The PDK used here is ASAP7 with modified .lib files: the timing, capacitance and power values were changed, while the .lef, .gds and wire RC files are unchanged. All results below are for the modified .lib, and differ from what the original PDK gives.

## src/rtl/nn_pkg.sv

```systemverilog
// Shared definitions for the neural-network datapath blocks: layer codes,
// per-layer dot-product lengths, the neuron FSM state type and the layer decoder.
package nn_pkg;

    localparam int DATA_W = 8;

    localparam logic [1:0] LAYER_A = 2'b00;
    localparam logic [1:0] LAYER_B = 2'b01;
    localparam logic [1:0] LAYER_C = 2'b10;

    localparam logic [7:0] LEN_A = 8'd62;
    localparam logic [7:0] LEN_B = 8'd62;
    localparam logic [7:0] LEN_C = 8'd20;

    typedef enum logic [1:0] {
        ST_IDLE   = 2'd0,
        ST_RUN    = 2'd1,
        ST_FINISH = 2'd2
    } state_e;

    typedef struct packed {
        logic       legal;
        logic [7:0] len;
    } layer_cfg_t;

    // Code 2'b11 has no layer behind it; callers must ignore a start carrying it.
    function automatic layer_cfg_t decode_layer(input logic [1:0] code);
        layer_cfg_t cfg;
        cfg.legal = 1'b1;
        cfg.len   = LEN_A;
        case (code)
            LAYER_A: cfg.len = LEN_A;
            LAYER_B: cfg.len = LEN_B;
            LAYER_C: cfg.len = LEN_C;
            default: begin
                cfg.legal = 1'b0;
                cfg.len   = '0;
            end
        endcase
        return cfg;
    endfunction

endpackage

```

## src/rtl/neuron_mac_if.sv

```systemverilog
// Bundle between the neuron MAC and its environment: controller handshake,
// feature/weight memory ports and the requantised result.
interface neuron_mac_if;
    import nn_pkg::*;

    logic                     start_signal;
    logic [1:0]               ctrl_data;
    logic                     ready_signal;
    logic [7:0]               index;
    logic signed [DATA_W-1:0] feature_data;
    logic signed [DATA_W-1:0] weight_data;
    logic signed [15:0]       bias;
    logic [7:0]               feature_addr;
    logic [7:0]               weight_addr;
    logic [DATA_W-1:0]        out_data;
    logic                     out_valid;
    logic                     busy;

    modport master (
        output start_signal, ctrl_data, ready_signal, index,
               feature_data, weight_data, bias,
        input  feature_addr, weight_addr, out_data, out_valid, busy
    );

    modport slave (
        input  start_signal, ctrl_data, ready_signal, index,
               feature_data, weight_data, bias,
        output feature_addr, weight_addr, out_data, out_valid, busy
    );

endinterface

```

## src/rtl/relu_requant.sv

```systemverilog
// Combinational output stage: bias add, ReLU, arithmetic shift and saturation
// of the accumulated dot product to an unsigned 8-bit activation.
module relu_requant
    import nn_pkg::*;
#(
    parameter int ACC_W = 24,
    parameter int SHIFT = 7
) (
    input  logic signed [ACC_W-1:0] i_acc,
    input  logic signed [15:0]      i_bias,
    output logic [DATA_W-1:0]       o_data
);

    localparam logic signed [ACC_W:0] SAT_MAX = (ACC_W + 1)'(255);

    logic signed [ACC_W:0] w_sum;
    logic signed [ACC_W:0] w_shifted;

    // One guard bit keeps the bias add exact for any accumulator value.
    assign w_sum     = (ACC_W + 1)'(i_acc) + (ACC_W + 1)'(i_bias);
    assign w_shifted = w_sum >>> SHIFT;

    always_comb begin
        o_data = '0;
        if (w_sum[ACC_W]) begin
            o_data = '0;
        end else if (w_shifted > SAT_MAX) begin
            o_data = '1;
        end else begin
            o_data = w_shifted[DATA_W-1:0];
        end
    end

endmodule

```

## src/rtl/neuron_mac.sv

```systemverilog
// Single-neuron dot-product engine: accepts controller indices, reads feature and
// weight memories, multiply-accumulates through a 3-stage pipeline and requantises.
module neuron_mac
    import nn_pkg::*;
#(
    parameter int ACC_W = 24,
    parameter int SHIFT = 7
) (
    input logic          clk,
    input logic          rst,
    neuron_mac_if.slave  bus
);

    state_e                   r_state;
    logic [7:0]               r_len;
    logic [7:0]               r_count;
    logic signed [15:0]       r_bias;
    logic signed [ACC_W-1:0]  r_acc;
    logic                     r_tag0;
    logic                     r_tag1;
    logic signed [15:0]       r_prod;
    logic [DATA_W-1:0]        r_out_data;
    logic                     r_out_valid;

    layer_cfg_t               w_cfg;
    logic                     w_start;
    logic                     w_accept;
    logic                     w_last;
    logic [7:0]               w_count_next;
    logic [DATA_W-1:0]        w_result;

    assign w_cfg        = decode_layer(bus.ctrl_data);
    assign w_start      = bus.start_signal && w_cfg.legal;
    assign w_accept     = (r_state == ST_RUN) && !bus.ready_signal && (bus.index < r_len);
    assign w_count_next = r_count + 8'd1;
    // Leave RUN on the edge that lands the final term, so FINISH sees the complete sum.
    assign w_last       = r_tag1 && (w_count_next == r_len);

    assign bus.feature_addr = bus.index;
    assign bus.weight_addr  = bus.index;
    assign bus.out_data     = r_out_data;
    assign bus.out_valid    = r_out_valid;
    assign bus.busy         = (r_state != ST_IDLE);

    relu_requant #(
        .ACC_W (ACC_W),
        .SHIFT (SHIFT)
    ) u_relu_requant (
        .i_acc  (r_acc),
        .i_bias (r_bias),
        .o_data (w_result)
    );

    // The product stage runs every cycle; only its tag decides whether it is used.
    always_ff @(posedge clk or posedge rst) begin
        if (rst) begin
            r_prod <= '0;
        end else begin
            r_prod <= bus.feature_data * bus.weight_data;
        end
    end

    // NOTE: every register here uses <= so each stage reads the previous stage's
    // pre-edge value; a blocking '=' would collapse the pipeline into one cycle.
    always_ff @(posedge clk or posedge rst) begin
        if (rst) begin
            r_state     <= ST_IDLE;
            r_len       <= '0;
            r_count     <= '0;
            r_bias      <= '0;
            r_acc       <= '0;
            r_tag0      <= 1'b0;
            r_tag1      <= 1'b0;
            r_out_data  <= '0;
            r_out_valid <= 1'b0;
        end else if (w_start) begin
            // A legal start from any state begins a fresh run and drops in-flight terms.
            r_state     <= ST_RUN;
            r_len       <= w_cfg.len;
            r_bias      <= bus.bias;
            r_count     <= '0;
            r_acc       <= '0;
            r_tag0      <= 1'b0;
            r_tag1      <= 1'b0;
            r_out_valid <= 1'b0;
        end else begin
            r_tag0      <= w_accept;
            r_tag1      <= r_tag0;
            r_out_valid <= 1'b0;
            case (r_state)
                ST_RUN: begin
                    if (r_tag1) begin
                        r_acc   <= r_acc + ACC_W'(r_prod);
                        r_count <= w_count_next;
                        if (w_last) begin
                            r_state <= ST_FINISH;
                        end
                    end
                end
                ST_FINISH: begin
                    r_out_data  <= w_result;
                    r_out_valid <= 1'b1;
                    r_state     <= ST_IDLE;
                end
                default: r_state <= ST_IDLE;
            endcase
        end
    end

endmodule

```

## src/flat_wrapper.sv

```systemverilog
// flat-port wrapper written by rule: the top's interface ports become plain ports
module neuron_mac_flat import nn_pkg::*;
#(
    parameter int ACC_W = 24,
    parameter int SHIFT = 7
)
  (clk, rst, bus_start_signal, bus_ctrl_data, bus_ready_signal, bus_index, bus_feature_data, bus_weight_data, bus_bias, bus_feature_addr, bus_weight_addr, bus_out_data, bus_out_valid, bus_busy);
  neuron_mac_if bus_i ();
  input logic clk;
  input logic rst;
  input wire logic [$bits(bus_i.start_signal)-1:0] bus_start_signal;
  input wire logic [$bits(bus_i.ctrl_data)-1:0] bus_ctrl_data;
  input wire logic [$bits(bus_i.ready_signal)-1:0] bus_ready_signal;
  input wire logic [$bits(bus_i.index)-1:0] bus_index;
  input wire logic [$bits(bus_i.feature_data)-1:0] bus_feature_data;
  input wire logic [$bits(bus_i.weight_data)-1:0] bus_weight_data;
  input wire logic [$bits(bus_i.bias)-1:0] bus_bias;
  output wire logic [$bits(bus_i.feature_addr)-1:0] bus_feature_addr;
  output wire logic [$bits(bus_i.weight_addr)-1:0] bus_weight_addr;
  output wire logic [$bits(bus_i.out_data)-1:0] bus_out_data;
  output wire logic [$bits(bus_i.out_valid)-1:0] bus_out_valid;
  output wire logic [$bits(bus_i.busy)-1:0] bus_busy;
  assign bus_i.start_signal = bus_start_signal;
  assign bus_i.ctrl_data = bus_ctrl_data;
  assign bus_i.ready_signal = bus_ready_signal;
  assign bus_i.index = bus_index;
  assign bus_i.feature_data = bus_feature_data;
  assign bus_i.weight_data = bus_weight_data;
  assign bus_i.bias = bus_bias;
  assign bus_feature_addr = bus_i.feature_addr;
  assign bus_weight_addr = bus_i.weight_addr;
  assign bus_out_data = bus_i.out_data;
  assign bus_out_valid = bus_i.out_valid;
  assign bus_busy = bus_i.busy;
  neuron_mac #(.ACC_W(ACC_W), .SHIFT(SHIFT)) u_core (.clk(clk), .rst(rst), .bus(bus_i));
endmodule
```

## config.mk

```make
export PLATFORM = asap7
export DESIGN_NAME = neuron_mac_flat
export DESIGN_NICKNAME = d
export VERILOG_FILES = /design/src/rtl/nn_pkg.sv /design/src/rtl/neuron_mac_if.sv /design/src/rtl/relu_requant.sv /design/src/rtl/neuron_mac.sv /design/src/flat_wrapper.sv
export SDC_FILE = /design/constraint.sdc
export NUM_CORES = 1
export LEC_CHECK = 0
export BUFFER_PORTS_ARGS = -buffer_cell BUFx3_ASAP7_75t_R
export CORE_MARGIN = 1
export CORE_UTILIZATION = 43
export CORNER = TC
export DETAILED_ROUTE_END_ITERATION = 7
export PLACE_DENSITY = 0.71
export SKIP_LAST_GASP = 1
export SLEW_MARGIN = 30
export SYNTH_ARGS = -nofsm -noshare
export SYNTH_HDL_FRONTEND = slang
export SYNTH_SLANG_ARGS = --single-unit
export TC_NLDM_LIB_FILES = /design/modified/asap7sc7p5t_AO_RVT_TT_nldm_211120.lib /design/modified/asap7sc7p5t_INVBUF_RVT_TT_nldm_220122.lib /design/modified/asap7sc7p5t_OA_RVT_TT_nldm_211120.lib /design/modified/asap7sc7p5t_SIMPLE_RVT_TT_nldm_211120.lib /design/modified/asap7sc7p5t_SEQ_RVT_TT_nldm_220123.lib
export TNS_END_PERCENT = 30
```

## constraint.sdc

```tcl
# times in ps, capacitances in fF
create_clock -name clk -period 1393 [get_ports clk]
set_clock_uncertainty 10 [all_clocks]
set_input_delay 278.6 -clock clk [delete_from_list [all_inputs] [get_ports clk]]
set_output_delay 278.6 -clock clk [all_outputs]
set_load 5 [all_outputs]
```

## asap7_excerpts/config.mk

```make
# From asap7/config.mk (excerpt)
# A value set with ?= is a default, which the design's own settings replace.
export DONT_USE_CELLS          = *x1p*_ASAP7* *xp*_ASAP7*
export DONT_USE_CELLS          += SDF* ICG*
export MIN_ROUTING_LAYER       ?= M2
export MIN_CLK_ROUTING_LAYER   ?= M4
export MAX_ROUTING_LAYER       ?= M7
```

## asap7_excerpts/tech.lef

```lef
# From asap7/lef/asap7_tech_1x_201209.lef (excerpt)
LAYER M1
  TYPE ROUTING ;
  DIRECTION VERTICAL ;
  PITCH 0.036 ;
  WIDTH 0.018 ;
END M1
LAYER M2
  TYPE ROUTING ;
  DIRECTION HORIZONTAL ;
  WIDTH 0.018 ;
  PITCH 0.045 0.036 ;
END M2
LAYER M3
  TYPE ROUTING ;
  DIRECTION VERTICAL ;
  PITCH 0.036 ;
  WIDTH 0.018 ;
END M3
LAYER M4
  TYPE ROUTING ;
  DIRECTION HORIZONTAL ;
  PITCH 0.048 ;
  WIDTH 0.024 ;
END M4
LAYER M5
  TYPE ROUTING ;
  DIRECTION VERTICAL ;
  PITCH 0.048 ;
  WIDTH 0.024 ;
END M5
LAYER M6
  TYPE ROUTING ;
  DIRECTION HORIZONTAL ;
  PITCH 0.064 ;
  WIDTH 0.032 ;
END M6
LAYER M7
  TYPE ROUTING ;
  DIRECTION VERTICAL ;
  PITCH 0.064 ;
  WIDTH 0.032 ;
  TYPE ROUTING ;
  DIRECTION VERTICAL ;
END M7
# From asap7/lef/asap7sc7p5t_28_R_1x_220121a.lef (excerpt)
SITE asap7sc7p5t
  CLASS CORE ;
  SIZE 0.054 BY 0.270 ;
END asap7sc7p5t
```

## asap7_excerpts/setRC.tcl

```tcl
# From asap7/setRC.tcl (excerpt)
# kohm/um and fF/um, for estimates until the routed wires are extracted.
set_layer_rc -layer M2 -resistance 4.62311E-02 -capacitance 1.84542E-01
set_layer_rc -layer M3 -resistance 3.63251E-02 -capacitance 1.53955E-01
set_layer_rc -layer M4 -resistance 2.03083E-02 -capacitance 1.89434E-01
set_layer_rc -layer M5 -resistance 1.93005E-02 -capacitance 1.71593E-01
set_layer_rc -layer M6 -resistance 1.18619E-02 -capacitance 1.76146E-01
set_layer_rc -layer M7 -resistance 1.25311E-02 -capacitance 1.47030E-01
set_wire_rc -signal -resistance 3.23151E-02 -capacitance 1.73323E-01
set_wire_rc -clock -resistance 5.13971E-02 -capacitance 1.44549E-01
```

## asap7_excerpts/modified/cells.lib

```liberty
/* Modified .lib (not the original ASAP7 values) */
/* Excerpt of the modified library that the flow read. It holds, for a selection of cell families,
   the type with the most total area after synthesis of run 1. It also covers part of the worst
   setup path after layout of run 1. Some of that path's arcs have their delay table, with only the
   index points near the path's slews and loads. Where several tables fit an arc's edges, the
   slowest sets its delay; tables that set no delay on this path are left out. The other tables are
   samples, cut to their first index points. All files have the units and conditions of the first.
   Other cells, attributes and tables are omitted. */
/* /design/modified/asap7sc7p5t_AO_RVT_TT_nldm_211120.lib (modified) */
library (asap7sc7p5t_AO_RVT_TT_nldm_211120) {
  delay_model : table_lookup;
  capacitive_load_unit (1,ff);
  leakage_power_unit : "1pW";
  time_unit : "1ps";
  voltage_unit : "1V";
  nom_voltage : 0.7;
  lu_table_template (delay_template_7x7_x1) {
    variable_1 : input_net_transition;
    variable_2 : total_output_net_capacitance;
  }
  cell (AO21x1_ASAP7_75t_R) {
    area : 0.08748;
    leakage_power () {
      value : 99.4931;
    }
    pin (Y) {
      direction : output;
      function : "(A1 * A2) + (B)";
      max_capacitance : 46.08;
      timing () {
        related_pin : "A1";
        timing_sense : positive_unate;
        timing_type : combinational;
        cell_rise (delay_template_7x7_x1) {
          index_1 ("5, 10, 20");
          index_2 ("0.72, 1.44");
          values ( \
            "15.9871, 19.1249", \
            "17.0494, 20.1857", \
            "19.0007, 22.1403" \
          );
        }
      }
    }
    pin (A1) {
      direction : input;
      capacitance : 0.561585;
      rise_capacitance : 0.561585;
      fall_capacitance : 0.552954;
    }
    pin (A2) {
      direction : input;
      capacitance : 0.57572;
      rise_capacitance : 0.57572;
      fall_capacitance : 0.575306;
    }
    pin (B) {
      direction : input;
      capacitance : 0.576444;
      rise_capacitance : 0.570155;
      fall_capacitance : 0.576444;
    }
  }
}
/* /design/modified/asap7sc7p5t_INVBUF_RVT_TT_nldm_220122.lib (modified) */
library (asap7sc7p5t_INVBUF_RVT_TT_nldm_211120) {
  lu_table_template (delay_template_7x7_x1) {
    variable_1 : input_net_transition;
    variable_2 : total_output_net_capacitance;
  }
  cell (BUFx2_ASAP7_75t_R) {
    area : 0.0729;
    leakage_power () {
      value : 84.5841;
    }
    pin (Y) {
      direction : output;
      function : "A";
      max_capacitance : 92.16;
    }
    pin (A) {
      direction : input;
      capacitance : 0.464823;
      rise_capacitance : 0.464823;
      fall_capacitance : 0.46478;
    }
  }
  cell (BUFx3_ASAP7_75t_R) {
    area : 0.08748;
    pin (Y) {
      direction : output;
      function : "A";
      max_capacitance : 92.16;
      timing () {
        related_pin : "A";
        timing_sense : positive_unate;
        timing_type : combinational;
        cell_fall (delay_template_7x7_x1) {
          index_1 ("5, 10");
          index_2 ("5.76, 11.52");
          values ( \
            "28.508, 36.887", \
            "30.6477, 39.0552" \
          );
        }
      }
    }
    pin (A) {
      direction : input;
      capacitance : 0.547743;
      rise_capacitance : 0.547743;
      fall_capacitance : 0.547722;
    }
  }
  cell (INVx1_ASAP7_75t_R) {
    area : 0.04374;
    leakage_power () {
      value : 52.6936;
    }
    pin (Y) {
      direction : output;
      function : "!A";
      max_capacitance : 46.08;
      timing () {
        related_pin : "A";
        timing_sense : negative_unate;
        timing_type : combinational;
        cell_fall (delay_template_7x7_x1) {
          index_1 ("40, 80, 160");
          index_2 ("1.44, 2.88, 5.76");
          values ( \
            "14.971, 20.6499, 29.4412", \
            "19.923, 27.8851, 39.5997", \
            "26.2407, 37.267, 53.5318" \
          );
        }
      }
    }
    pin (A) {
      direction : input;
      capacitance : 0.613729;
      rise_capacitance : 0.613729;
      fall_capacitance : 0.613451;
    }
  }
}
/* /design/modified/asap7sc7p5t_OA_RVT_TT_nldm_211120.lib (modified) */
library (asap7sc7p5t_OA_RVT_TT_nldm_211120) {
  lu_table_template (delay_template_7x7_x1) {
    variable_1 : input_net_transition;
    variable_2 : total_output_net_capacitance;
  }
  cell (OA21x2_ASAP7_75t_R) {
    area : 0.10206;
    leakage_power () {
      value : 204.495;
    }
    pin (Y) {
      direction : output;
      function : "(A1 * B) + (A2 * B)";
      max_capacitance : 92.16;
      timing () {
        related_pin : "A1";
        timing_sense : positive_unate;
        timing_type : combinational;
        cell_rise (delay_template_7x7_x1) {
          index_1 ("5, 10, 20");
          index_2 ("1.44, 2.88, 5.76");
          values ( \
            "18.5107, 21.7472, 27.3646", \
            "19.8454, 23.0797, 28.6901", \
            "22.7505, 25.9356, 31.5559" \
          );
        }
      }
    }
    pin (A1) {
      direction : input;
      capacitance : 0.488122;
      rise_capacitance : 0.481488;
      fall_capacitance : 0.488122;
    }
    pin (A2) {
      direction : input;
      capacitance : 0.514704;
      rise_capacitance : 0.513853;
      fall_capacitance : 0.514704;
    }
    pin (B) {
      direction : input;
      capacitance : 0.503936;
      rise_capacitance : 0.503936;
      fall_capacitance : 0.497298;
    }
  }
}
/* /design/modified/asap7sc7p5t_SIMPLE_RVT_TT_nldm_211120.lib (modified) */
library (asap7sc7p5t_SIMPLE_RVT_TT_nldm_211120) {
  lu_table_template (delay_template_7x7_x1) {
    variable_1 : input_net_transition;
    variable_2 : total_output_net_capacitance;
  }
  power_lut_template (power_template_7x7_x1) {
    variable_1 : input_transition_time;
    variable_2 : total_output_net_capacitance;
  }
  cell (AND2x2_ASAP7_75t_R) {
    area : 0.08748;
    leakage_power () {
      value : 113.837;
    }
    pin (Y) {
      direction : output;
      function : "(A * B)";
      max_capacitance : 92.16;
      timing () {
        related_pin : "A";
        timing_sense : positive_unate;
        timing_type : combinational;
        cell_rise (delay_template_7x7_x1) {
          index_1 ("5, 10");
          index_2 ("1.44, 2.88, 5.76");
          values ( \
            "16.6784, 19.7538, 25.0972", \
            "17.718, 20.7842, 26.1481" \
          );
        }
      }
    }
    pin (A) {
      direction : input;
      capacitance : 0.362494;
      rise_capacitance : 0.362494;
      fall_capacitance : 0.352577;
    }
    pin (B) {
      direction : input;
      capacitance : 0.394741;
      rise_capacitance : 0.394519;
      fall_capacitance : 0.394741;
    }
  }
  cell (FAx1_ASAP7_75t_R) {
    area : 0.20412;
    leakage_power () {
      value : 195.214;
    }
    pin (CON) {
      direction : output;
      function : "(!A * !B) + (!A * !CI) + (!B * !CI)";
      max_capacitance : 46.08;
      timing () {
        related_pin : "B";
        timing_sense : negative_unate;
        timing_type : combinational;
        when : "(A * !CI)";
        cell_fall (delay_template_7x7_x1) {
          index_1 ("20, 40");
          index_2 ("0.72, 1.44");
          values ( \
            "30.2983, 36.6695", \
            "38.6912, 45.9567" \
          );
        }
      }
      timing () {
        related_pin : "B";
        timing_sense : negative_unate;
        timing_type : combinational;
        when : "(!A * CI)";
        cell_rise (delay_template_7x7_x1) {
          index_1 ("10, 20, 40, 80");
          index_2 ("2.88, 5.76");
          values ( \
            "58.1419, 91.4085", \
            "62.8787, 96.3134", \
            "72.2505, 105.764", \
            "92.011, 125.792" \
          );
        }
      }
      internal_power () {
        related_pin : "CI";
        when : "(!A * B)";
        rise_power (power_template_7x7_x1) {
          index_1 ("5, 10");
          index_2 ("0.72, 1.44");
          values ( \
            "0.252791, 0.253772", \
            "0.251003, 0.251867" \
          );
        }
      }
    }
    pin (SN) {
      direction : output;
      function : "(A * B * !CI) + (A * !B * CI) + (!A * B * CI) + (!A * !B * !CI)";
      max_capacitance : 46.08;
    }
    pin (A) {
      direction : input;
      capacitance : 1.71734;
      rise_capacitance : 1.71389;
      fall_capacitance : 1.71734;
    }
    pin (B) {
      direction : input;
      capacitance : 1.87691;
      rise_capacitance : 1.87611;
      fall_capacitance : 1.87691;
    }
    pin (CI) {
      direction : input;
      capacitance : 1.40479;
      rise_capacitance : 1.40276;
      fall_capacitance : 1.40479;
    }
  }
  cell (NAND2x1_ASAP7_75t_R) {
    area : 0.08748;
    leakage_power () {
      value : 89.4108;
    }
    pin (Y) {
      direction : output;
      function : "(!A) + (!B)";
      max_capacitance : 46.08;
      timing () {
        related_pin : "B";
        timing_sense : negative_unate;
        timing_type : combinational;
        cell_rise (delay_template_7x7_x1) {
          index_1 ("20, 40, 80");
          index_2 ("1.44, 2.88");
          values ( \
            "25.1699, 33.9772", \
            "33.7685, 44.8293", \
            "46.0448, 61.029" \
          );
        }
      }
    }
    pin (A) {
      direction : input;
      capacitance : 1.00008;
      rise_capacitance : 1.00008;
      fall_capacitance : 0.963511;
    }
    pin (B) {
      direction : input;
      capacitance : 1.00023;
      rise_capacitance : 0.998731;
      fall_capacitance : 1.00023;
    }
  }
  cell (NOR2x1_ASAP7_75t_R) {
    area : 0.08748;
    leakage_power () {
      value : 95.1928;
    }
    pin (Y) {
      direction : output;
      function : "(!A * !B)";
      max_capacitance : 46.08;
      timing () {
        related_pin : "A";
        timing_sense : negative_unate;
        timing_type : combinational;
        cell_rise (delay_template_7x7_x1) {
          index_1 ("5, 10");
          index_2 ("0.72, 1.44");
          values ( \
            "13.1046, 17.066", \
            "15.2276, 19.2204" \
          );
        }
      }
    }
    pin (A) {
      direction : input;
      capacitance : 0.700952;
      rise_capacitance : 0.67462;
      fall_capacitance : 0.700952;
    }
    pin (B) {
      direction : input;
      capacitance : 0.712026;
      rise_capacitance : 0.712026;
      fall_capacitance : 0.710297;
    }
  }
  cell (OR2x2_ASAP7_75t_R) {
    area : 0.08748;
    leakage_power () {
      value : 118.647;
    }
    pin (Y) {
      direction : output;
      function : "(A) + (B)";
      max_capacitance : 92.16;
      timing () {
        related_pin : "A";
        timing_sense : positive_unate;
        timing_type : combinational;
        cell_rise (delay_template_7x7_x1) {
          index_1 ("5, 10");
          index_2 ("1.44, 2.88");
          values ( \
            "17.008, 20.1093", \
            "18.6297, 21.7456" \
          );
        }
      }
    }
    pin (A) {
      direction : input;
      capacitance : 0.506717;
      rise_capacitance : 0.495458;
      fall_capacitance : 0.506717;
    }
    pin (B) {
      direction : input;
      capacitance : 0.520764;
      rise_capacitance : 0.520764;
      fall_capacitance : 0.519559;
    }
  }
  cell (TIEHIx1_ASAP7_75t_R) {
    area : 0.04374;
    leakage_power () {
      value : 0.47349;
    }
    pin (H) {
      direction : output;
      function : "1";
    }
  }
  cell (XNOR2x1_ASAP7_75t_R) {
    area : 0.17496;
    pin (Y) {
      direction : output;
      function : "(A * B) + (!A * !B)";
      max_capacitance : 46.08;
      timing () {
        related_pin : "A";
        timing_sense : negative_unate;
        timing_type : combinational;
        when : "!B";
        cell_rise (delay_template_7x7_x1) {
          index_1 ("10, 20, 40, 80");
          index_2 ("0.72, 1.44");
          values ( \
            "13.2973, 16.6587", \
            "16.8307, 20.5549", \
            "22.0664, 26.7822", \
            "29.1535, 35.3448" \
          );
        }
      }
    }
    pin (A) {
      direction : input;
      capacitance : 1.44358;
      rise_capacitance : 1.41204;
      fall_capacitance : 1.44358;
    }
    pin (B) {
      direction : input;
      capacitance : 1.44053;
      rise_capacitance : 1.43017;
      fall_capacitance : 1.44053;
    }
  }
  cell (XNOR2x2_ASAP7_75t_R) {
    area : 0.16038;
    leakage_power () {
      value : 156.114;
    }
    pin (Y) {
      direction : output;
      function : "(A * B) + (!A * !B)";
      max_capacitance : 92.16;
      internal_power () {
        related_pin : "B";
        when : "!A";
        rise_power (power_template_7x7_x1) {
          index_1 ("5, 10");
          index_2 ("1.44, 2.88, 5.76");
          values ( \
            "0.533763, 0.542307, 0.550702", \
            "0.529448, 0.537637, 0.545725" \
          );
        }
      }
    }
    pin (A) {
      direction : input;
      capacitance : 0.924022;
      rise_capacitance : 0.919973;
      fall_capacitance : 0.924022;
    }
    pin (B) {
      direction : input;
      capacitance : 0.893331;
      rise_capacitance : 0.893331;
      fall_capacitance : 0.793982;
    }
  }
}
/* /design/modified/asap7sc7p5t_SEQ_RVT_TT_nldm_220123.lib (modified) */
library (asap7sc7p5t_SEQ_RVT_TT_nldm_220123) {
  lu_table_template (delay_template_7x7) {
    variable_1 : input_net_transition;
    variable_2 : total_output_net_capacitance;
  }
  power_lut_template (passive_power_template_7x1) {
    variable_1 : input_transition_time;
  }
  cell (DFFASRHQNx1_ASAP7_75t_R) {
    area : 0.37908;
    leakage_power () {
      value : 242.386;
    }
    pin (QN) {
      direction : output;
      function : "IQN";
      max_capacitance : 46.08;
      timing () {
        related_pin : "CLK";
        timing_sense : non_unate;
        timing_type : rising_edge;
        cell_rise (delay_template_7x7) {
          index_1 ("5, 10, 20");
          index_2 ("0.72, 1.44");
          values ( \
            "57.9532, 63.814", \
            "59.9021, 65.761", \
            "63.6937, 69.5722" \
          );
        }
      }
    }
    pin (CLK) {
      direction : input;
      capacitance : 0.421238;
      rise_capacitance : 0.421238;
      fall_capacitance : 0.419597;
      internal_power () {
        when : "(!D * !RESETN * !SETN * !QN)";
        rise_power (passive_power_template_7x1) {
          index_1 ("5, 10");
          values ( \
            "0.320417, 0.31693" \
          );
        }
      }
    }
    pin (D) {
      direction : input;
      capacitance : 0.511128;
      rise_capacitance : 0.511128;
      fall_capacitance : 0.508467;
    }
    pin (RESETN) {
      direction : input;
      capacitance : 0.673209;
      rise_capacitance : 0.673209;
      fall_capacitance : 0.670965;
    }
    pin (SETN) {
      direction : input;
      capacitance : 0.9823;
      rise_capacitance : 0.980288;
      fall_capacitance : 0.9823;
    }
    ff (IQN,IQNN) {
      clear : "!SETN";
      clocked_on : "CLK";
      next_state : "!D";
      preset : "!RESETN";
    }
  }
}
```

(results with the modified .lib)
Cells and area after synthesis of run 1, for the excerpt's cell types
- cells by type (library cell ; count ; area of all instances (sq um)):
    DFFASRHQNx1 ; 79 ; 29.947
    FAx1 ; 47 ; 9.594
    XNOR2x2 ; 56 ; 8.981
    BUFx2 ; 102 ; 7.436
    AND2x2 ; 77 ; 6.736
    NAND2x1 ; 73 ; 6.386
    OA21x2 ; 46 ; 4.695
    INVx1 ; 95 ; 4.155
    AO21x1 ; 46 ; 4.024
    OR2x2 ; 33 ; 2.887
    NOR2x1 ; 11 ; 0.962
    BUFx3 ; 2 ; 0.175
    XNOR2x1 ; 1 ; 0.175
    TIEHIx1 ; 1 ; 0.044
    types not in the excerpt (25) ; 281 ; 34.730
    total ; 950 ; 120.927

Worst setup path after layout of run 1, arc by arc
Extracted parasitics: loads include the wires, and delays are computed at the effective capacitance, not at the whole load.
- path type: input to register
- arrival at the input port: 278.6 ps
- arc by arc (library cell ; timing arc ; edges ; input wire delay (ps) ; input transition (ps) ; load (fF) ; arc delay (ps) ; output arrival (ps)):
    BUFx3 ; A -> Y ; fall -> fall ; 0.0 ; 0.1 ; 10.48 ; 32.6 ; 311.2
    NAND2x1 ; B -> Y ; fall -> rise ; 1.4 ; 37.7 ; 1.99 ; 36.8 ; 349.4
    FAx1 ; B -> SN ; rise -> fall ; 0.1 ; 42.2 ; 1.75 ; 99.5 ; 449.0
    FAx1 ; CI -> CON ; fall -> rise ; 0.3 ; 83.5 ; 0.71 ; 57.4 ; 506.8
    FAx1 ; CON -> SN ; rise -> fall ; 0.0 ; 77.1 ; 0.65 ; 33.7 ; 540.4
    INVx1 ; A -> Y ; fall -> rise ; 0.0 ; 56.2 ; 2.00 ; 22.7 ; 563.2
    FAx1 ; B -> CON ; rise -> fall ; 0.2 ; 27.0 ; 0.64 ; 32.5 ; 595.8
    FAx1 ; CON -> SN ; fall -> rise ; 0.0 ; 35.9 ; 0.67 ; 30.1 ; 625.9
    INVx1 ; A -> Y ; rise -> fall ; 0.0 ; 50.8 ; 1.91 ; 18.3 ; 644.2
    FAx1 ; B -> CON ; fall -> rise ; 0.1 ; 21.2 ; 3.21 ; 67.2 ; 711.5
    FAx1 ; CON -> SN ; rise -> fall ; 0.0 ; 109.7 ; 3.23 ; 71.4 ; 782.9
    MAJx2 ; B -> Y ; fall -> fall ; 0.2 ; 143.9 ; 1.92 ; 90.7 ; 873.9
    MAJx2 ; C -> Y ; fall -> fall ; 0.1 ; 25.2 ; 0.98 ; 47.1 ; 921.0
    MAJx2 ; C -> Y ; fall -> fall ; 0.1 ; 20.2 ; 1.93 ; 48.6 ; 969.7
    MAJx2 ; C -> Y ; fall -> fall ; 0.1 ; 25.3 ; 1.00 ; 47.2 ; 1017.0
    MAJx2 ; C -> Y ; fall -> fall ; 0.1 ; 22.6 ; 2.10 ; 50.1 ; 1067.2
    MAJx2 ; C -> Y ; fall -> fall ; 0.2 ; 25.9 ; 1.08 ; 47.7 ; 1115.1
    MAJx2 ; C -> Y ; fall -> fall ; 0.1 ; 21.3 ; 1.49 ; 47.4 ; 1162.7
    XNOR2x1 ; A -> Y ; fall -> rise ; 0.1 ; 23.1 ; 0.56 ; 16.8 ; 1179.6
- data arrival time: 1179.6 ps
- required time: 1442.7 ps
- slack: 263.1 ps

(results with the modified .lib)
==> flow_results.org, run 1 <==
** Cells and area
- Share of the core filled with cells in the final layout :: between 40% and 50%
- Summing all multi-input logic gate instances after layout gives about 79 µm².
- From synthesis to final layout, the design area changed by 6.74%.
- Proportion of layout cells with a drive suffix above 1 :: 41.3%
- The net count of the finished layout is 1101.
- The finished layout holds 1135 standard cells, fillers aside.
- Total of fill cells in the finished design :: 1408
- Area used by sequential logic in the layout :: 29.9 µm²
- 0 antenna diodes ended up in the layout.

** Power
- Peak supply drop :: a little under 0.8 mV
- For this design the ratio of total power to cell area is about 2700 nW/µm².
- Summed over all cells, the static leakage comes to 80.9 nW.

** Detailed routing
- Post-DR vias/cell :: 6.79
- In the routed design, unresolved DRC markers number 0.
- Wires add up to 1890 µm.
- Remaining number of nets flagged by the antenna check after routing :: 0
- For this block, the initial DRC count from the detailed router was 221.
- Before antenna repair, the detailed router went through 4 iterations.
- Routed via count :: 7703
- After detailed routing, the average wire length per cell comes to 1.67 µm.

** Floorplanning
- Die boundary width :: 18.8 µm
- Starting density of the core :: 43.9%
- The initialized floorplan defines 61 standard-cell rows.
- After floorplanning, the core was sized to cover 276 µm².
- I/O pin total :: 72
- Die area :: 352 µm²
- In this run the vertical extent of the chip is about 19 µm.

** STA
- The final critical path takes up between 80 and 90% of the cycle.
- Setup violations remaining at the end of the flow were counted as 0.
- The final count of hold timing violations was 0.
- Tightest slew margin relative to the limit :: between 30 and 40%
- Summed over all failing endpoints, the final setup total negative slack is 0 ps.
- Max Clock Freq :: 885 MHz
- For the pin with the worst max-slew slack, the measured transition is 194 ps.
- Unrepaired setup endpoints after global routing :: no
- Time the final worst path needs with I/O delays and setup :: approximately 1100 ps
- Pins Over Slew Limit :: 0

** Synth
- Fraction of post-synthesis cell area in the top cell type by area :: approximately 25%
- Part of the Yosys area used for sequential elements :: between 20% and 30%
- Counting distinct cell types in the post-synthesis netlist gives 39.
- Mean Syn Cell Area :: 0.127 µm²
- Sorting the synthesized cells by area gives the leading types as DFFASRHQNx1, FAx1, XNOR2x2.
- After Yosys synthesis, full adders, half adders and majority gates account for a little under an eighth of the synthesized area.
- Synthesis warning total :: 1
- Area of the mapped netlist :: roughly 120 µm²
- In this run, synthesis produced a sequential element count of 79.
- Complex-gate fraction of the synthesized area :: between 10% and 20%
- Dominant combinational cell family by area after synthesis :: simple AND/OR/NAND/NOR gates
- Simple-gate portion of the synthesized area :: 22.5%
- Syn Inst Count :: 950
- Xor/xnor share of the synthesized area :: between 10% and 20%
- Top cell type by total area after synthesis :: DFFASRHQNx1

** CTS
- Number of sinks on the clock net :: 79
- Clock tree buffer depth :: 2
- Total of hold buffers inserted after clock tree synthesis :: 0
- Clock tree synthesis selected as its root buffer the cell BUFx4.
- TritonCTS buffer count :: 9
- After clock tree synthesis, the clock-pin slew on the worst setup and hold paths is roughly 30 ps.
- Clock latency of the later-clocked register in the worst-skew pair :: roughly 83 ps
- Clock tree from TritonCTS :: done
- Cts repair resizes :: 0
- The H-tree was split into 3 levels.
- The number of setup buffers added after CTS is 0.

** Setup path
- By startpoint and endpoint, the worst setup path is classified as in -> reg.
- Data on the critical path is required at its endpoint by about 1400 ps.
- Data arrival at the endpoint of the critical path :: around 1200 ps
- The worst setup path is captured at a register.
- Top fanout value on the critical path :: 12
- The worst setup path is launched from an input port.

** Placed design
- Routability congestion estimate from global placement :: 0.534
- Including well taps, the total number of placed cells is 1115.
- Detailed placer's ending HPWL :: between 1000 and 1500 µm
- Number of port buffers :: 68

** Global routing
- Overall global routing resource usage :: 6.80%
- After global routing the overflow that remains totals 0.
- Pin count of the biggest net entering global routing :: 63
- Global-route wire length before repair :: 3210 µm
- The via count of the first global-routing pass came to 7118.

** Flow run
- Across the run, the number of max-cap violations was 0.

** Min path
- The min-delay analysis places its worst path in the category reg -> reg.

** Outcome
- Status :: finished, final reports clean
[flip-flops by register name (all words and copies together), names as in the netlist]
register	count
u_core.r_bias	16
u_core.r_state	2
u_core.r_tag0	1
u_core.r_acc	24
u_core.bus.out_data	8
u_core.r_len	2
u_core.bus.out_valid	1
u_core.r_tag1	1
u_core.r_count	8
u_core.r_prod	16
[stage by stage]
step	power, mW	setup WS [ps]	hold WS [ps]	cell area (µm²)
floorplan	0.293	223	51.6	124
global placement	0.303	180	55.9	126
detailed placement	0.305	168	58.3	126
CTS	0.347	263	56.5	128
global route	0.360	231	59.8	129
finish	0.346	263	54.7	129
[worst max-delay path: stages]
cell,delay [ps]
BUFx3,33
NAND2x1,37
FAx1,99
FAx1,91
INVx1,23
FAx1,63
INVx1,18
FAx1,139
MAJx2,91
MAJx2,47
MAJx2,49
MAJx2,47
MAJx2,50
MAJx2,48
MAJx2,47
XNOR2x1,17
[cells by family (layout without fill, tap and decap cells)]
family                   after synthesis  in the layout
other                                  1             79
flip-flops                            79             79
AND/OR/NAND/NOR                      300            300
buffers and inverters                200            185
adder cells (fa/ha/maj)               83             83
XOR/XNOR                             112            112
AO/OA/AOI/OAI                        175            175
[cells in the final DEF, fill, tap and decap left out, types with 4 or more instances in the layout]
master / instances
DFFASRHQNx1: 79
AO21x1: 45
AND4x1: 12
BUFx3: 70
OR2x2: 33
AO22x1: 7
OA21x2: 46
NAND2x1: 73
OAI21x1: 25
AND5x1: 5
XOR2x2: 55
NAND3x1: 5
TIEHIx1: 79
OR3x1: 33
OA22x2: 4
AND2x2: 77
OA211x2: 14
MAJx2: 35
BUFx4: 9
FAx1: 47
XNOR2x2: 56
OAI22x1: 7
OR4x1: 8
INVx1: 94
AOI21x1: 12
NOR2x1: 11
AND3x1: 39
[power by group]
part	internal [mW]	switching, mW	leakage (nW)
combinational	0.125	0.0838	68.4
sequential	0.0774	0.0171	10.9
clock	0.0194	0.0234	1.65
total	0.221	0.124	80.9
[area by class of cell]
type	count	area share [%]
well taps	122	2.76
multi-input cells	670	61.2
repair buffers	74	5.47
clock buffers	11	1.11
clock inverters	5	0.328
tie cells	79	2.68
inverters	95	3.23
flip-flops and latches	79	23.2
[per-layer routing]
| metal | wire [µm] | GRT usage (%) |
|---|---|---|
| M2 | 794 | 16.5 |
| M3 | 917 | 13.5 |
| M4 | 147 | 1.46 |
| M5 | 34 | 1.77 |
| M6 | 0 | 0 |
| M7 | 0 | 0 |
[worst paths after layout]
| path | to | cells past startpoint | slack (ps) | start |
|---|---|---|---|---|
| worst max-delay path | u_core.r_prod[14] | 16 | 263 | bus_weight_data[3] |
| worst min-delay path | u_core.r_tag1 | 1 | 55 | u_core.r_tag0 |
| worst max register to register | u_core.bus.out_data[4] | 15 | 716 | u_core.r_acc[9] |
| worst min register to register | u_core.r_tag1 | 1 | 55 | u_core.r_tag0 |
| max in group asynchronous | u_core.r_prod[14] | 3 | 1026 | rst |
| min in group asynchronous | u_core.bus.out_valid | 2 | 205 | rst |
[cells in the mapped netlist, drive strengths merged]
library cell	n
AND2	78
AND3	39
AND4	12
AND5	5
AO21	46
AO211	2
AO22	7
AO221	2
AO32	3
AOI21	12
AOI211	3
AOI22	1
AOI221	1
BUF	105
DFFASRHQN	79
FA	47
INV	95
MAJ	36
NAND2	73
NAND3	5
NOR2	11
OA21	46
OA211	14
OA22	4
OA222	2
OAI21	25
OAI22	7
OR2	33
OR3	33
OR4	8
OR5	3
TIEHI	1
XNOR2	57
XOR2	55
(Power assumes the default switching activity.)
==> run 2, diff against run 1 <==
ABC_AREA = 1   (was default)
PLACE_DENSITY = 0.74   (was 0.71)
clock period = 950 ps   (was 1393 ps; I/O delays follow)
(results with the modified .lib)
==> run 2 against run 1 <==
Synthesized cell count increased by 9.3%; clock-buffer cell count is 2 lower; clock power is 29% higher; wire length increased by 3.2%; via count up 4.8%; die area grew 2.3%.
==> flow_results.org, run 2 <==
** Detailed routing
- After detailed routing, the M4 layer carries approximately 130 µm of wire.
- The routed design uses 1010 µm of M3 wire.
- For this block, the initial DRC count from the detailed router was 164.
- Routed length per placed instance :: 1.54 µm
- Post-DR vias/cell :: 6.34
- The detail route stage leaves a number of antenna-violating nets equal to 0.
- For this block, wires on M2 add up to 765 µm.
- Routed via count :: 8071
- In the routed design, unresolved DRC markers number 0.
- Drt first pass iters :: 4
- Final wirelength :: 1960 µm

** Synth
- Predominant post-synthesis flop cell :: DFFASRHQNx1
- Summing the areas of all fa, ha and maj instances in the mapped netlist gives 8.05% of the synthesized area.
- Syn Inst Count :: 1038
- Each instance of the synthesized netlist takes up on average about 0.12 µm².
- The cell area that synthesis handed to floorplanning was 124 µm².
- Synthesis warning total :: 1
- Share of flip-flops with an asynchronous set or reset :: 100%
- Counting flops and latches in the post-synthesis netlist gives 79.
- Dominant combinational cell family by area after synthesis :: simple AND/OR/NAND/NOR gates
- The synthesized netlist devotes 11.8% of its cell area to XOR and XNOR gates.
- Fraction of post-synthesis cell area in the top cell type by area :: 24.1%
- In the post-synthesis netlist, the biggest area contributors are DFFASRHQNx1, AND2x2, XOR2x2.
- Top cells by instance count after synthesis :: INVx1, AND2x2, DFFASRHQNx1, XOR2x2
- After Yosys synthesis, and, or, nand and nor cells account for 23.6% of the synthesized area.
- Yosys instantiated no cell more often than INVx1.
- Top cell type by total area after synthesis :: DFFASRHQNx1
- Count of cell types in the netlist :: slightly above 40
- Complex-gate fraction of the synthesized area :: between 20% and 30%
- Of the synthesized area, sequential elements account for 24.1%.

** Cells and area
- Max reg flops :: 24
- The library cells used most frequently in the layout, excluding fill and tap cells, are INVx1, AND2x2, DFFASRHQNx1, TIEHIx1, XOR2x2.
- Final design instance area without fill :: 135 µm²
- In the final layout, the registers with the most flip-flops are u_core.r_acc: 24 flops, u_core.r_bias: 16 flops, u_core.r_prod: 16 flops.
- Final #Nets :: 1237
- Share of the core filled with cells in the final layout :: 47.5%
- Proportion of layout cells with a drive suffix above 1 :: 33.8%
- Compared with the post-synthesis result, the final layout area differs by 8.73%.
- 0 antenna diodes ended up in the layout.
- Most frequent standard cell in the layout excluding fill and tap cells :: INVx1
- u_core.r_acc holds more flip-flops than any other register.

** Setup path
- Data arrival at the endpoint of the critical path :: around 850 ps
- Origin of the worst setup path :: bus_weight_data[7]
- Required time reported for the critical path endpoint :: between 1000 and 1500 ps
- Top fanout value on the critical path :: 6
- Depth of the worst register-to-register path :: 16
- Worst flop-to-flop path startpoint :: u_core.r_bias[15]
- Worst setup SP type :: input port
- Endpoint of the worst-slack reg-to-reg timing path :: u_core.bus.out_data[3]
- Crit Path Class :: in -> reg
- The setup check on the worst reg-to-reg path leaves a slack of 423 ps.
- Following the worst setup path forward leads to its endpoint at u_core.r_prod[14].
- STA classifies the critical path endpoint as a register.

** CTS
- Clock latency of the later-clocked register in the worst-skew pair :: 83 ps
- Total of hold buffers inserted after clock tree synthesis :: 0
- Clock tree buffer depth :: 2
- In this run, post-CTS repair resized a total of 0 instances.
- Clock transition at the registers of the reported paths :: 34 ps
- The clock net in this run drives a total of 79 sinks.
- TritonCTS built the clock tree.
- Once the clock tree was built, the setup fixing pass inserted 0 buffers.
- The H-tree generated during clock tree synthesis spans 3 levels.
- Root Driver :: BUFx4
- TritonCTS buffer count :: 9

** Power
- Switching Fraction :: between 40% and 50%
- Combinational share of power :: 63.3%
- Power per cell area :: between 3000 and 4000 nW/µm²
- Relative contribution of sequential cells to total power :: between 20% and 30%
- IR analysis of the VDD net gives a maximum drop of between 1 and 1.5 mV.
- For this design the total switching power over the nets is 0.198 mW.
- Internal power contribution :: 0.288 mW
- In this run, the clock network consumes around 11% of the power.
- The analysis attributes to cell leakage a power of 87.6 nW.

** STA
- For the pin with the worst max-slew slack, the measured transition is 201 ps.
- Pins Over Slew Limit :: 0
- Tightest slew margin relative to the limit :: 37.2%
- Setup Total Neg Slack :: 0 ps
- Dividing the final minimum period by the clock period gives around 84%.
- The final count of hold timing violations is 0.
- Setup WS post-layout :: 154 ps
- Time the final worst path needs with I/O delays and setup :: 796 ps
- Based on the critical path, the design can be clocked at up to 1260 MHz.
- Setup violations remaining at the end of the flow were counted as 0.
- Unrepaired setup endpoints after global routing :: no

** Floorplanning
- Row cnt :: 62
- Die boundary width :: 19.0 µm
- The die is 19.0 µm tall.
- I/O pin total :: 72
- The floorplan step defined a die boundary enclosing 360 µm².
- Placeable core area :: between 200 and 300 µm²
- Starting density of the core :: 43.7%

** Global routing
- Overall global routing resource usage :: 6.97%
- Number of global-route vias before repair :: ~7.8k
- Entering global routing, the biggest net connects 55 pins.
- Global-route wire length before repair :: 3420 µm
- Global routing finished with a remaining overflow of 0.

** Placed design
- Number of port buffers :: 68
- After detailed placement, the total cell area comes to 133 µm².
- Routability congestion estimate from global placement :: 0.540
- Prior to clock tree synthesis, the placed netlist has a worst setup slack of 64.4 ps.
- Detailed placer's ending HPWL :: approximately 1700 µm

** Outcome
- The flow ran to the end, and the final reports show no timing, DRC or antenna violations.

** Min path
- The worst hold path belongs to the class reg -> reg.
- Counting instances, the worst hold path has a depth of 2.

** Flow run
- Max-cap check violation count :: 0
[run 2: power groups by stage]
| stage | clock network [mW] | logic (mW) | registers [mW] |
|---|---|---|---|
| after floorplan | 0 | 0.293 | 0.120 |
| after CTS | 0.0562 | 0.309 | 0.124 |
| after global placement | 0 | 0.306 | 0.126 |
| after global routing | 0.0593 | 0.325 | 0.125 |
| after detailed placement | 0 | 0.309 | 0.127 |
| final | 0.0551 | 0.308 | 0.124 |
[run 2: routing by layer]
metal / GRT usage, % / vias to the layer above / share of wire [%]
M5: 2.00 / 3 / 2.6
M4: 1.16 / 48 / 6.8
M2: 15.9 / 4416 / 39
M1: - / 3283 / -
M3: 14.8 / 321 / 51
M7: 0 / - / 0
M6: 0.0173 / 0 / 0
[run 2: cell families after synthesis]
family                     Yosys count
and+or+nand+nor                    327
xor gates and xnor gates            91
AOI/OAI and AO/OA                  242
adders and majority gates           50
buffers and inverters              248
other                                1
DFF                                 79
[run 2: worst min-delay path by stage]
stage,start,end
2_1_floorplan,u_core.r_tag0,u_core.r_tag1
3_3_place_gp,u_core.r_tag0,u_core.r_tag1
3_5_place_dp,u_core.r_tag0,u_core.r_tag1
4_1_cts,u_core.r_tag0,u_core.r_tag1
5_1_grt,u_core.r_tag0,u_core.r_tag1
6_report,u_core.r_tag0,u_core.r_tag1
[run 2: worst max-delay path, cell delays in order]
cell	delay (ps)
BUFx3	22
INVx1	11
BUFx3	30
NOR2x1	25
FAx1	75
INVx1	19
FAx1	67
INVx1	21
FAx1	67
INVx1	19
FAx1	92
XOR2x2	63
AND2x2	19
AO221x1	26
AO21x1	23
AO21x1	22
AO21x1	23
INVx1	10
OAI21x1	7
AND2x4	16
[run 2: layout make-up]
type / instances / area (µm²)
clock buffer: 9 / 0.919
clock inverter: 7 / 0.860
fill: 1459 / 149
inverter: 192 / 8.53
multi-input combinational: 710 / 81.2
sequential: 79 / 29.9
tap: 124 / 3.62
tie: 79 / 3.46
timing repair buffer: 73 / 6.39
[run 2: stage by stage]
step | power, mW | instances | hold WS, ps
4_1_cts | 0.489 | 1273 | 53.7
3_5_place_dp | 0.436 | 1257 | 56.7
2_1_floorplan | 0.413 | 1116 | 55.7
3_3_place_gp | 0.432 | 1257 | 56.0
5_1_grt | 0.509 | 1273 | 55.9
6_report | 0.486 | 1273 | 53.2
